<file path="src/rtl/spwm_pwm_multi_if.sv">
// Control and gate-drive bundle for the multi-channel PWM generator.
//   e          : enable; low freezes the generator
//   mode       : 0 = edge-aligned, 1 = center-aligned (taken at the next boundary)
//   duty       : packed per-channel duty, channel k at [k*WIDTH +: WIDTH]
//   load       : one-cycle strobe capturing duty into the pending buffer
//   dead_time  : dead-time in clk cycles, shared by all channels
//   pwm_h/l    : complementary high/low side gate outputs per channel
//   carry      : one-cycle pulse on the period boundary cycle
//   update_ack : one-cycle pulse when pending duties become active
interface spwm_pwm_multi_if #(
  parameter int WIDTH    = 14,
  parameter int CHANNELS = 3,
  parameter int DT_WIDTH = 8
);
  logic                      e;
  logic                      mode;
  logic [CHANNELS*WIDTH-1:0] duty;
  logic                      load;
  logic [DT_WIDTH-1:0]       dead_time;
  logic [CHANNELS-1:0]       pwm_h;
  logic [CHANNELS-1:0]       pwm_l;
  logic                      carry;
  logic                      update_ack;

  modport master (
    output e, mode, duty, load, dead_time,
    input  pwm_h, pwm_l, carry, update_ack
  );

  modport slave (
    input  e, mode, duty, load, dead_time,
    output pwm_h, pwm_l, carry, update_ack
  );
endinterface

</file>
<file path="src/rtl/spwm_pwm_multi.sv">
// Multi-channel PWM generator with a shared edge/center-aligned period
// counter, double-buffered duty registers and per-channel dead-time.
//   clk     : system clock, rising edge
//   rst_syn : synchronous active-high reset, priority over enable
//   bus     : spwm_pwm_multi_if slave (controls in, gate outputs out)
//
// Counter direction FSM:
//   state  | meaning
//   DIR_UP | counting up (always the case in edge-aligned mode)
//   DIR_DN | center-aligned down-slope, PERIOD-2 down to 1
module spwm_pwm_multi #(
  parameter int WIDTH    = 14,
  parameter int PERIOD   = 10000,
  parameter int CHANNELS = 3,
  parameter int DT_WIDTH = 8
) (
  input logic              clk,
  input logic              rst_syn,
  spwm_pwm_multi_if.slave  bus
);

  typedef enum logic {DIR_UP = 1'b0, DIR_DN = 1'b1} dir_t;

  localparam logic [WIDTH-1:0]    CNT_TOP  = WIDTH'(PERIOD - 1);
  localparam logic [WIDTH-1:0]    CNT_TURN = WIDTH'(PERIOD - 2);
  localparam logic [WIDTH-1:0]    CNT_ONE  = WIDTH'(1);
  localparam logic [DT_WIDTH-1:0] DT_ONE   = DT_WIDTH'(1);

  logic [WIDTH-1:0]    cnt_q, cnt_d;
  dir_t                dir_q, dir_d;
  logic                mode_act_q, mode_act_d;
  logic                boundary;

  logic [WIDTH-1:0]    act_q  [CHANNELS];
  logic [WIDTH-1:0]    pend_q [CHANNELS];
  logic                pend_vld_q;
  logic                ack_q;

  logic [CHANNELS-1:0] raw;
  logic [CHANNELS-1:0] tgt_q, tgt_d;
  logic [DT_WIDTH-1:0] dt_q [CHANNELS];
  logic [DT_WIDTH-1:0] dt_d [CHANNELS];
  logic [CHANNELS-1:0] h_q, h_d;
  logic [CHANNELS-1:0] l_q, l_d;

  // Counter / direction next-state
  always_comb begin
    cnt_d      = cnt_q;
    dir_d      = dir_q;
    mode_act_d = mode_act_q;
    boundary   = mode_act_q ? (dir_q == DIR_DN && cnt_q == CNT_ONE)
                            : (cnt_q == CNT_TOP);
    if (bus.e) begin
      if (boundary) begin
        cnt_d      = '0;
        dir_d      = DIR_UP;
        mode_act_d = bus.mode;
      end else if (!mode_act_q) begin
        cnt_d = cnt_q + CNT_ONE;
      end else if (dir_q == DIR_UP) begin
        // Peak is visited once; the turn lands directly on PERIOD-2.
        if (cnt_q == CNT_TOP) begin
          dir_d = DIR_DN;
          cnt_d = CNT_TURN;
        end else begin
          cnt_d = cnt_q + CNT_ONE;
        end
      end else begin
        cnt_d = cnt_q - CNT_ONE;
      end
    end
  end

  // Compare and dead-time next-state; outputs settle once the
  // down-counter's next value is zero, so dead_time=0 gives a 1-cycle lag.
  always_comb begin
    raw   = '0;
    tgt_d = tgt_q;
    h_d   = h_q;
    l_d   = l_q;
    for (int k = 0; k < CHANNELS; k++) begin
      dt_d[k] = dt_q[k];
      raw[k]  = (cnt_q < act_q[k]);
      if (bus.e) begin
        if (raw[k] != tgt_q[k]) begin
          tgt_d[k] = raw[k];
          dt_d[k]  = bus.dead_time;
        end else if (dt_q[k] != '0) begin
          dt_d[k] = dt_q[k] - DT_ONE;
        end
        h_d[k] = (dt_d[k] == '0) &  tgt_d[k];
        l_d[k] = (dt_d[k] == '0) & ~tgt_d[k];
      end
    end
  end

  always_ff @(posedge clk) begin
    if (rst_syn) begin
      cnt_q      <= '0;
      dir_q      <= DIR_UP;
      mode_act_q <= 1'b0;
      pend_vld_q <= 1'b0;
      ack_q      <= 1'b0;
      tgt_q      <= '0;
      h_q        <= '0;
      l_q        <= '0;
      for (int k = 0; k < CHANNELS; k++) begin
        act_q[k]  <= '0;
        pend_q[k] <= '0;
        dt_q[k]   <= '0;
      end
    end else begin
      cnt_q      <= cnt_d;
      dir_q      <= dir_d;
      mode_act_q <= mode_act_d;
      tgt_q      <= tgt_d;
      h_q        <= h_d;
      l_q        <= l_d;
      for (int k = 0; k < CHANNELS; k++) begin
        dt_q[k] <= dt_d[k];
      end
      if (bus.e) begin
        ack_q <= boundary & pend_vld_q;
      end
      if (bus.e && boundary && pend_vld_q) begin
        for (int k = 0; k < CHANNELS; k++) begin
          act_q[k] <= pend_q[k];
        end
      end
      // A load on the boundary cycle stays pending for the next period.
      if (bus.load) begin
        for (int k = 0; k < CHANNELS; k++) begin
          pend_q[k] <= bus.duty[k*WIDTH +: WIDTH];
        end
        pend_vld_q <= 1'b1;
      end else if (bus.e && boundary) begin
        pend_vld_q <= 1'b0;
      end
    end
  end

  assign bus.pwm_h      = h_q;
  assign bus.pwm_l      = l_q;
  assign bus.carry      = bus.e & boundary;
  assign bus.update_ack = bus.e & ack_q;

endmodule
</file>
<file path="src/flat_wrapper.sv">
// flat-port wrapper written by rule: the top's interface ports become plain ports
module spwm_pwm_multi_flat 
#(
  parameter int WIDTH    = 14,
  parameter int PERIOD   = 10000,
  parameter int CHANNELS = 3,
  parameter int DT_WIDTH = 8
)
  (clk, rst_syn, bus_e, bus_mode, bus_duty, bus_load, bus_dead_time, bus_pwm_h, bus_pwm_l, bus_carry, bus_update_ack);
  spwm_pwm_multi_if #(.WIDTH(WIDTH), .CHANNELS(CHANNELS), .DT_WIDTH(DT_WIDTH)) bus_i ();
  input logic clk;
  input logic rst_syn;
  input wire logic [$bits(bus_i.e)-1:0] bus_e;
  input wire logic [$bits(bus_i.mode)-1:0] bus_mode;
  input wire logic [$bits(bus_i.duty)-1:0] bus_duty;
  input wire logic [$bits(bus_i.load)-1:0] bus_load;
  input wire logic [$bits(bus_i.dead_time)-1:0] bus_dead_time;
  output wire logic [$bits(bus_i.pwm_h)-1:0] bus_pwm_h;
  output wire logic [$bits(bus_i.pwm_l)-1:0] bus_pwm_l;
  output wire logic [$bits(bus_i.carry)-1:0] bus_carry;
  output wire logic [$bits(bus_i.update_ack)-1:0] bus_update_ack;
  assign bus_i.e = bus_e;
  assign bus_i.mode = bus_mode;
  assign bus_i.duty = bus_duty;
  assign bus_i.load = bus_load;
  assign bus_i.dead_time = bus_dead_time;
  assign bus_pwm_h = bus_i.pwm_h;
  assign bus_pwm_l = bus_i.pwm_l;
  assign bus_carry = bus_i.carry;
  assign bus_update_ack = bus_i.update_ack;
  spwm_pwm_multi #(.WIDTH(WIDTH), .PERIOD(PERIOD), .CHANNELS(CHANNELS), .DT_WIDTH(DT_WIDTH)) u_core (.clk(clk), .rst_syn(rst_syn), .bus(bus_i));
endmodule
</file>
<file path="config.mk">
export PLATFORM = asap7
export DESIGN_NAME = spwm_pwm_multi_flat
export DESIGN_NICKNAME = d
export VERILOG_FILES = /design/src/rtl/spwm_pwm_multi_if.sv /design/src/rtl/spwm_pwm_multi.sv /design/src/flat_wrapper.sv
export SDC_FILE = /design/constraint.sdc
export NUM_CORES = 1
export LEC_CHECK = 0
export ABC_AREA = 1
export BUFFER_PORTS_ARGS = -buffer_cell BUFx2_ASAP7_75t_R
export CAP_MARGIN = 40
export CORE_MARGIN = 1
export CORE_UTILIZATION = 39
export CORNER = WC
export CTS_CLUSTER_SIZE = 20
export DETAILED_ROUTE_END_ITERATION = 8
export PLACE_DENSITY = 0.6
export SLEW_MARGIN = 20
export SYNTH_ARGS = -nofsm -noshare
export SYNTH_HDL_FRONTEND = slang
export SYNTH_SLANG_ARGS = --single-unit
export TNS_END_PERCENT = 100
</file>
<file path="constraint.sdc">
# times in ps, capacitances in fF
create_clock -name clk -period 522 [get_ports clk]
set_input_delay 78.3 -clock clk [delete_from_list [all_inputs] [get_ports clk]]
set_output_delay 78.3 -clock clk [all_outputs]
set_load 1 [all_outputs]
</file>
==> results of run 1 <==
## worst min-delay path, cell delays in order
cell	delay (ps)
BUFx2	23
BUFx2	26
AO22x1	28
## final timing paths
kind	from	to	slack (ps)	cells after the start
hold / removal	bus_duty[24]	u_core.pend_q[0][24]	7	3
setup / recovery	u_core.cnt_q[8]	bus_carry	-8	6
hold reg to reg	u_core.pend_q[0][9]	u_core.act_q[0][9]	71	1
setup reg to reg	u_core.cnt_q[5]	u_core.dt_q[0][20]	-7	13
## through the flow
stage          setup TNS, ps  power (µW)  setup WS [ps]  hold slack [ps]  utilization, %
6_report              -35.75       827.2         -8.403            7.465           48.26
5_1_grt               -259.5       857.6         -28.65          0.02817           48.26
4_1_cts               -107.4       801.9         -26.98          0.05049           46.31
3_5_place_dp          -10.53       554.9         -4.006            76.59           42.35
3_3_place_gp               0       555.1         0.8729            76.53           42.35
2_1_floorplan              0       504.6         0.5289            74.34               -
## layout make-up
cell class	instances	area (µm²)
repair buffers	279	22.63
fillers	1537	159.8
multi-input cells	609	70.63
flip-flops and latches	135	39.37
clock buffers	18	3.485
inverters	134	6.182
clock inverters	14	3.033
well taps	130	3.791
## synthesized netlist by cell type (all sizes together) (27+ instances only)
cell type / count
AND2: 33
OAI21: 58
AO22: 45
DFFHQN: 135
XOR2: 27
BUF: 58
NAND2: 125
OAI22: 64
NOR2: 84
AOI21: 62
INV: 134
XNOR2: 27
## cell families (layout without fill, tap and decap cells)
kind of cell	Yosys count	after routing	share of synthesized area (%)
flip-flops	135	135	32.45
AO/OA/AOI/OAI	275	275	28.29
buffers and inverters	192	445	10.25
XOR/XNOR	54	54	7.332
AND/OR/NAND/NOR	280	280	21.67
## registers in the layout (all words and copies together), names as in the netlist
name and cells:
u_core.mode_act_q 1, u_core.pend_vld_q 1, u_core.ack_q 1, u_core.dir_q 1
u_core.bus.pwm_l 3, u_core.bus.pwm_h 3, u_core.act_q 42, u_core.dt_q 24
u_core.cnt_q 14, u_core.tgt_q 3, u_core.pend_q 42
## report_power, final
part | internal [µW] | switching, µW | leakage (µW) | total [µW]
Clock | 125 | 121 | 0.0998 | 246
Sequential | 267 | 12.0 | 0.354 | 279
Combinational | 145 | 155 | 1.56 | 302
Total | 537 | 288 | 2.02 | 827
## layout by cell type (no fill, tap or decap), types with 15 or more instances in the layout
cell type and count:
BUFx2 233, DFFHQNx1 135, INVx1 118, NAND2x1 111
NOR2x1 77, OAI22x1 64, AOI21x1 62, OAI21x1 58
AO22x1 45, AND2x2 33, XOR2x2 26, BUFx6f 24
BUFx3 19, AO21x1 17, BUFx10 16, XNOR2x1 15
## per-layer routing
metal	GRT usage, %	vias up
M7	0	-
M6	0	0
M5	1.569	0
M4	2.029	37
M3	14.93	333
M2	18.62	4704
M1	-	3547
## what timing repair did
item                                    CTS  global route
endpoints found under the hold margin    42            39
setup buffers                            17            41
gates resized for setup                  22            26
endpoints found under the setup margin    5            28
hold buffers                             43            39
gates cloned                              0             1
pin swaps                                18            51
==> qor.csv, run 1 <==
stage,metric,value,unit
status,status,"complete, but fails checks",
status,failing checks,negative setup slack,
place,Placement Cell Area,130.8,µm²
worst_setup_path,crit path DAT,452,ps
global_route,Overflow after GRT,0,
floorplan,Initial Util,39.26,%
clock_tree,total CTS buffers,17,
power_and_ir_drop,Max VDD drop,0.001951,V
flow_run,max-cap check violation count,0,
detailed_routing,Vias,8621,
synth,distinct cell type count after synthesis,37,
synth,largest cells by area after synthesis,"DFFHQNx1 32%, NAND2x1 8.4%, OAI22x1 7.7%",
timing,FMAX,1885,MHz
worst_setup_path,crit-path max cell delay,94,ps
timing,Slew Limit Fails,0,
worst_setup_path,crit path kind,reg2out,
timing,Tmin final,530.4,ps
synth,"Seq/Total Area, Yosys",32.45,%
place,DP HPWL,1802,µm
timing,post-route setup slack,-8.403,ps
place,GPL Wtd Cong,0.5566,
hold_path,Worst Hold Class,in2reg,
floorplan,Cell Rows,65,
timing,Tightest Pin Transition,211.8,ps
global_route,first-pass GRT wire length,3754,µm
detailed_routing,M3 WL,1195,µm
detailed_routing,top layer in use,M5,
global_route,largest net degree at the start of global routing,44,
timing,Fin Clk Skew,13.53,ps
synth,asr flop ratio synth,0,%
place,# port buffers,62,
detailed_routing,Detail Route Antenna Nets,0,
worst_setup_path,Crit. End Element,primary output,
floorplan,die area,385.6,µm²
floorplan,die width,19.64,µm
place,# placed instances,1153,
global_route,gr usage total,7.644,%
clock_tree,clock tree buffer depth,2,
synth,Yosys warnings,2,
detailed_routing,Iter 0 DRT Violations,100,
clock_tree,Root Buffer,BUFx4,
worst_setup_path,crit path cell chain,"INVx2, AND3x4, AND4x1, AOI22x1, NOR2x2, BUFx3",
synth,post-synthesis register bit count,135,
floorplan,Core Area,309.0,µm²
clock_tree,"CTS clk-pin slew, worst paths",27,ps
timing,endpoints failing setup,10,
clock_tree,# clock sinks,135,
clock_tree,H-tree levels,4,
final_layout,Final nets,1231,
final_layout,Finished Layout Cells,1319,
worst_setup_path,slowest cell on the critical path,DFFHQNx1,
synth,area share of the largest cell type after synthesis,32.45,%
floorplan,die height,19.64,µm
detailed_routing,Via density,6.536,
final_layout,fraction of layout cells with a size suffix above 1,36.67,%
power_and_ir_drop,PwrDens,5548,nW/µm²
synth,cell taking the most area after synthesis,DFFHQNx1,
worst_setup_path,Crit path max-delay family,simple AND/OR/NAND/NOR gates,
final_layout,n_diodes,0,
final_layout,Final Cell Area,149.1,µm²
synth,syn nets,991,
synth,syn_area_per_cell,0.1296,µm²
final_layout,Layout area overhead,22.92,%
worst_setup_path,CP max FO,6,
synth,Synth Cell Area,121.3,µm²
clock_tree,latest clock arrival within the worst-skew pair,132,ps
synth,Most used DFF post-synth,DFFHQNx1,
detailed_routing,final wirelength,2441,µm
detailed_routing,M2 wire length,1059,µm
detailed_routing,drt drc,0,
detailed_routing,M4 wire length,149,µm
floorplan,IO Pins,63,
global_route,vias in the first global route,7627,
timing,final hold viol count,0,
detailed_routing,DRT Pass-1 Iters,4,
detailed_routing,DR WL/cell,1.851,µm
power_and_ir_drop,Pleak,2.016,µW
worst_setup_path,CP Buf/Inv Count,2,
synth,Mapped Cells,936,
worst_setup_path,Worst EP required,444,ps
timing,slew margin rel.,33.81,%
worst_setup_path,CP Launch Type,register,
clock_tree,CTS tree,done,
timing,fin crit share,101.6,%
timing,RSZ-0062 raised after global routing,true,
Note: power is estimated with default switching activity, not from simulation.
==> run 2: changes to the inputs <==
REMOVE_ABC_BUFFERS = 1   (was default)
==> qor.csv, run 2 (synthesis gave the netlist of run 1 again) <==
stage,metric,value,unit,change
place,# port buffers,62,,unchanged
final_layout,register area,39.38,µm²,about the same
global_route,gr usage total,7.543,%,-0.10 points
power_and_ir_drop,Max VDD drop,0.002036,V,+4.4%
timing,slew margin rel.,30.14,%,-3.7 points
place,GPL Wtd Cong,0.5518,,-0.86%
worst_setup_path,crit path cell chain,"BUFx3, AND4x2, AND4x1, AOI22x1, NOR2x2, BUFx3",,
final_layout,most frequent cells in the layout,"192 x BUFx2, 134 x DFFHQNx1, 122 x INVx1",,
timing,fin crit share,101.5,%,about the same
worst_setup_path,end of the critical path,bus_carry,,
floorplan,die height,19.64,µm,unchanged
clock_tree,CTS tree,done,,
hold_path,Worst Hold Class,in2reg,,
final_layout,top flop regs,"u_core.act_q: 42 flops, u_core.pend_q: 42 flops, u_core.dt_q: 24 flops",,
detailed_routing,DRT Pass-1 Iters,4,,unchanged
global_route,largest net degree at the start of global routing,44,,unchanged
clock_tree,# clock sinks,135,,unchanged
floorplan,Initial Util,39.26,%,unchanged
final_layout,Layout area overhead,19.46,%,
final_layout,multi-input logic area,70.13,µm²,-0.70%
floorplan,die width,19.64,µm,unchanged
worst_setup_path,crit path kind,reg2out,,
final_layout,# fillers,1588,,+3.3%
timing,RSZ-0062 raised after global routing,true,,
clock_tree,H-tree levels,4,,unchanged
worst_setup_path,CP dominant cell by count,BUFx3,,
status,failing checks,negative setup slack,,
worst_setup_path,Worst EP required,444,ps,about the same
detailed_routing,DR WL/cell,1.800,µm,-2.8%
global_route,first-pass GRT wire length,3752,µm,about the same
worst_setup_path,crit-path max cell delay,80,ps,-14 ps
power_and_ir_drop,PwrDens,5887,nW/µm²,+6.1%
worst_setup_path,Setup crit start,u_core.cnt_q[4],,
detailed_routing,Via density,6.496,,-0.61%
clock_tree,total CTS buffers,17,,unchanged
status,status,"complete, but fails checks",,
global_route,Overflow after GRT,0,,unchanged
clock_tree,"CTS clk-pin slew, worst paths",23,ps,-4 ps
worst_setup_path,crit path DAT,452,ps,about the same
detailed_routing,Iter 0 DRT Violations,177,,+77%
final_layout,fraction of layout cells with a size suffix above 1,33.27,%,-3.4 points
power_and_ir_drop,Pleak,1.989,µW,-1.4%
worst_setup_path,CP max FO,4,,-2
place,# placed instances,1149,,-0.35%
timing,Fin Clk Skew,8.899,ps,-4.631 ps
floorplan,Cell Rows,65,,unchanged
worst_setup_path,CP Launch Type,register,,
worst_setup_path,Reg2Reg Launch Point,u_core.cnt_q[13],,
clock_tree,Root Buffer,BUFx4,,
clock_tree,latest clock arrival within the worst-skew pair,126,ps,-6 ps
worst_setup_path,Reg2Reg Setup Slack,-7,ps,about the same
final_layout,Finished Layout Cells,1272,,-3.6%
power_and_ir_drop,Power Total,853.1,µW,+3.1%
timing,FMAX,1887,MHz,about the same
timing,Tightest Pin Transition,223.5,ps,+11.73 ps
timing,Slew Limit Fails,0,,unchanged
worst_setup_path,r2r endpoint,u_core.bus.pwm_l[0],,
worst_setup_path,reg2reg path depth,15,,+2
final_layout,Final nets,1184,,-3.8%
timing,Tmin final,529.9,ps,-0.5040 ps
worst_setup_path,Crit. End Element,primary output,,
place,DP HPWL,1732,µm,-3.9%
floorplan,Core Area,309.0,µm²,unchanged
timing,endpoints failing setup,6,,-4
detailed_routing,drt drc,0,,unchanged
final_layout,n_diodes,0,,unchanged
hold_path,HP Start,bus_duty[26],,
timing,setup_tns,-28.60,ps,+7.153 ps
detailed_routing,Detail Route Antenna Nets,0,,unchanged
worst_setup_path,slowest cell on the critical path,DFFHQNx1,,
timing,final hold viol count,0,,unchanged
flow_run,max-cap check violation count,0,,unchanged
detailed_routing,final wirelength,2289,µm,-6.2%
clock_tree,clock tree buffer depth,2,,unchanged
detailed_routing,Vias,8263,,-4.2%
global_route,vias in the first global route,8015,,+5.1%
floorplan,die area,385.6,µm²,unchanged
place,Post-Place Worst Slack,-23.57,ps,-19.56 ps
floorplan,IO Pins,63,,unchanged
final_layout,"commonest non-fill, non-tap cell in the layout",BUFx2,,
timing,post-route setup slack,-7.899,ps,+0.5040 ps
==> run 2: cell count changes in the layout (fill, tap and decap cells not counted), sizes merged <==
cell,before,now
BUF,297,258
CKINVDC,7,0
INV,141,140
==> run 2: layer usage <==
metal | global-route usage, % | part of all wire (%) | wire [µm]
M4 | 2.120 | 5.5 | 126
M6 | 0 | 0 | 0
M3 | 15.44 | 50 | 1143
M2 | 17.33 | 42 | 972
M5 | 1.654 | 2.0 | 46
M7 | 0 | 0 | 0
==> run 2: critical path, delay by kind of cell, from the launching register on <==
kind	cells	cell delay (ps)
simple gates	3	146
flops	1	80
buf+inv	2	70
compound gates	1	30
==> run 2: metrics by stage <==
stage                     util, %  cell area, µm²  hold slack (ps)
after floorplan                 -           114.9            75.00
after global placement      42.24           130.5            76.70
after detailed placement    42.24           130.5            76.82
after CTS                   46.04           142.2            2.685
after global routing        46.90           144.9           0.1797
final                       46.90           144.9            8.529
==> run 2: timing repair <==
item / in CTS / in global routing
hold endpoints to repair: 42 / 3
setup endpoints to repair: 43 / 30
setup buffers: 20 / 26
pin swaps: 15 / 35
resized for setup: 23 / 17
hold buffers: 42 / 3
==> run 2: power breakdown <==
group          leakage [µW]  internal (µW)  total, µW  switching (µW)
sequential            0.355            267        279            11.7
clock                 0.129            189        288            99.4
combinational          1.50            132        285             152
total                  1.99            588        853             263
==> run 2: worst min path at each step <==
stage,end,slack [ps],depth (start not counted)
2_1_floorplan,u_core.dt_q[0][12],75,1
3_3_place_gp,u_core.dt_q[0][10],77,1
3_5_place_dp,u_core.dt_q[0][10],77,1
4_1_cts,u_core.pend_q[0][26],3,3
5_1_grt,u_core.pend_q[0][27],0.2,3
6_report,u_core.pend_q[0][26],9,3
==> run 2: area by class of cell <==
type,count,share of cell area [%]
multi-input cells,609,48.40
clock inverters,6,0.3220
repair buffers,232,13.21
flip-flops and latches,135,27.18
clock buffers,26,4.025
inverters,134,4.256
well taps,130,2.616
==> run 3: changes to the inputs <==
--- a/config.mk
+++ b/config.mk
@@ -14,4 +14,5 @@
 export CTS_CLUSTER_SIZE = 20
 export DETAILED_ROUTE_END_ITERATION = 8
+export HOLD_SLACK_MARGIN = 15.0
 export PLACE_DENSITY = 0.6
 export REMOVE_ABC_BUFFERS = 1
==> constraint.sdc (replaced) <==
# times in ps, capacitances in fF
create_clock -name clk -period 522 [get_ports clk]
set_input_delay 52.2 -clock clk [delete_from_list [all_inputs] [get_ports clk]]
set_output_delay 52.2 -clock clk [all_outputs]
set_load 1 [all_outputs]
==> qor.csv, run 3 (synthesis gave the netlist of run 1 again) <==
stage,metric,value,unit,change
floorplan,Core Area,309.0,µm²,unchanged
worst_setup_path,crit path DAT,641,ps,+190 ps
place,# placed instances,1150,,+0.087%
worst_setup_path,Crit. End Element,register,,
timing,fin crit share,101.0,%,-0.48 points
clock_tree,Root Buffer,BUFx4,,
status,status,"complete, but fails checks",,
hold_path,Worst Hold Class,in2reg,,
floorplan,die area,385.6,µm²,unchanged
worst_setup_path,CP dominant cell by count,NAND2x1,,
clock_tree,clock tree buffer depth,2,,unchanged
timing,setup_tns,-17.56,ps,+11.04 ps
timing,Tmin final,527.4,ps,-2.514 ps
floorplan,Initial Util,39.26,%,unchanged
floorplan,IO Pins,63,,unchanged
detailed_routing,drt drc,0,,unchanged
timing,post-route setup slack,-5.385,ps,+2.514 ps
timing,Slew Limit Fails,0,,unchanged
floorplan,die width,19.64,µm,unchanged
clock_tree,H-tree levels,4,,unchanged
worst_setup_path,crit path cell chain,"BUFx6f, BUFx2, XOR2x2, NOR2x2, NAND2x1, NOR2x2, NAND2x2, AOI21x1, BUFx6f, OAI21x1, NAND2x1, NAND2x1, NOR2x1, NAND2x1, OAI21x1",,
final_layout,Final nets,1255,,+6.0%
power_and_ir_drop,Max VDD drop,0.002543,V,+25%
power_and_ir_drop,Pleak,2.034,µW,+2.2%
floorplan,die height,19.64,µm,unchanged
clock_tree,total CTS buffers,17,,unchanged
timing,Tightest Pin Transition,216.6,ps,-6.955 ps
detailed_routing,DRT Pass-1 Iters,4,,unchanged
clock_tree,"CTS clk-pin slew, worst paths",23,ps,about the same
timing,Fin Clk Skew,9.756,ps,+0.8566 ps
worst_setup_path,CP max FO,8,,+4
timing,endpoints failing setup,7,,+1
global_route,vias in the first global route,8250,,+2.9%
worst_setup_path,CP Buf/Inv Count,3,,+1
place,GPL Wtd Cong,0.5524,,+0.11%
detailed_routing,DR WL/cell,1.777,µm,-1.3%
timing,final hold viol count,0,,unchanged
final_layout,n_diodes,0,,unchanged
detailed_routing,Vias,8606,,+4.2%
detailed_routing,Iter 0 DRT Violations,128,,-28%
final_layout,most frequent cells in the layout,"266 x BUFx2, 135 x DFFHQNx1, 122 x INVx1",,
worst_setup_path,crit path kind,reg2reg,,
timing,RSZ-0062 raised after global routing,true,,
global_route,Overflow after GRT,0,,unchanged
worst_setup_path,CP Launch Type,register,,
timing,FMAX,1896,MHz,+0.48%
global_route,largest net degree at the start of global routing,44,,unchanged
clock_tree,CTS tree,done,,
clock_tree,latest clock arrival within the worst-skew pair,127,ps,+2 ps
flow_run,max-cap check violation count,0,,unchanged
final_layout,"commonest non-fill, non-tap cell in the layout",BUFx2,,
final_layout,Finished Layout Cells,1343,,+5.6%
status,failing checks,negative setup slack,,
detailed_routing,Detail Route Antenna Nets,0,,unchanged
global_route,gr usage total,7.821,%,+0.28 points
power_and_ir_drop,PwrDens,5562,nW/µm²,-5.5%
detailed_routing,final wirelength,2386,µm,+4.2%
final_layout,top flop regs,"u_core.act_q: 42 flops, u_core.pend_q: 42 flops, u_core.dt_q: 24 flops",,
worst_setup_path,Crit path max-delay family,simple AND/OR/NAND/NOR gates,,
final_layout,Layout area overhead,22.91,%,
floorplan,Cell Rows,65,,unchanged
worst_setup_path,crit-path max cell delay,87,ps,+7 ps
final_layout,fraction of layout cells with a size suffix above 1,37.18,%,+3.9 points
place,# port buffers,62,,unchanged
worst_setup_path,Worst EP required,636,ps,+192 ps
place,DP HPWL,1740,µm,+0.48%
timing,slew margin rel.,32.32,%,+2.2 points
clock_tree,# clock sinks,135,,unchanged
detailed_routing,Via density,6.408,,-1.4%
worst_setup_path,slowest cell on the critical path,DFFHQNx1,,
global_route,first-pass GRT wire length,3881,µm,+3.4%
run 3: layout make-up:
| cell class | instances | area, µm² |
|---|---|---|
| inverters | 134 | 6.051 |
| fillers | 1609 | 159.9 |
| clock buffers | 20 | 4.447 |
| flip-flops and latches | 135 | 39.37 |
| repair buffers | 303 | 24.26 |
| well taps | 130 | 3.791 |
| multi-input cells | 609 | 70.13 |
| clock inverters | 12 | 1.050 |
run 3: routing by layer:
metal | part of all wire (%) | track usage (%) | up-vias | routed length, µm
M1 | - | - | 3597 | -
M2 | 41 | 17.38 | 4696 | 977
M3 | 51 | 16.61 | 262 | 1226
M4 | 5.7 | 2.090 | 51 | 136
M5 | 1.9 | 1.707 | 0 | 46
M6 | 0 | 0 | 0 | 0
M7 | 0 | 0 | - | 0
run 3: stage by stage:
step	util, %	hold slack [ps]	setup WS (ps)	total power [µW]	instance area (µm²)
finish	48.26	18.22	-5.385	829.2	149.1
global route	48.26	16.49	-26.50	858.4	149.1
CTS	47.79	15.28	-6.366	827.3	147.6
detailed placement	42.28	77.22	-8.064	556.1	130.6
global placement	42.28	76.62	0.7831	554.8	130.6
floorplan	-	63.65	-276.7	497.6	114.9
run 3: worst min-delay path: stages:
cell and delay (ps):
BUFx2 23, INVx1 28, OAI21x1 22, AO32x1 36
run 3: power breakdown:
group / internal (µW) / leakage [µW] / switching [µW]
registers: 267 / 0.354 / 12.0
clock network: 151 / 0.111 / 106
logic: 137 / 1.57 / 155
run 3: final timing paths:
check                             from                  end  slack (ps)  cells past startpoint
hold / removal        bus_dead_time[2]    u_core.dt_q[0][2]          18                      4
setup / recovery       u_core.cnt_q[9]  u_core.bus.pwm_h[0]          -5                     15
setup reg to reg       u_core.cnt_q[9]  u_core.bus.pwm_h[0]          -5                     15
hold reg to reg   u_core.pend_q[0][40]  u_core.act_q[0][40]          70                      1
run 3: what timing repair did:
item / CTS / global route
endpoints found under the hold margin: 50 / 1
pin swaps: 30 / 22
setup buffers: 18 / 7
endpoints found under the setup margin: 35 / 52
resized for setup: 7 / 22
hold buffers: 133 / 1
cloned: 0 / 2
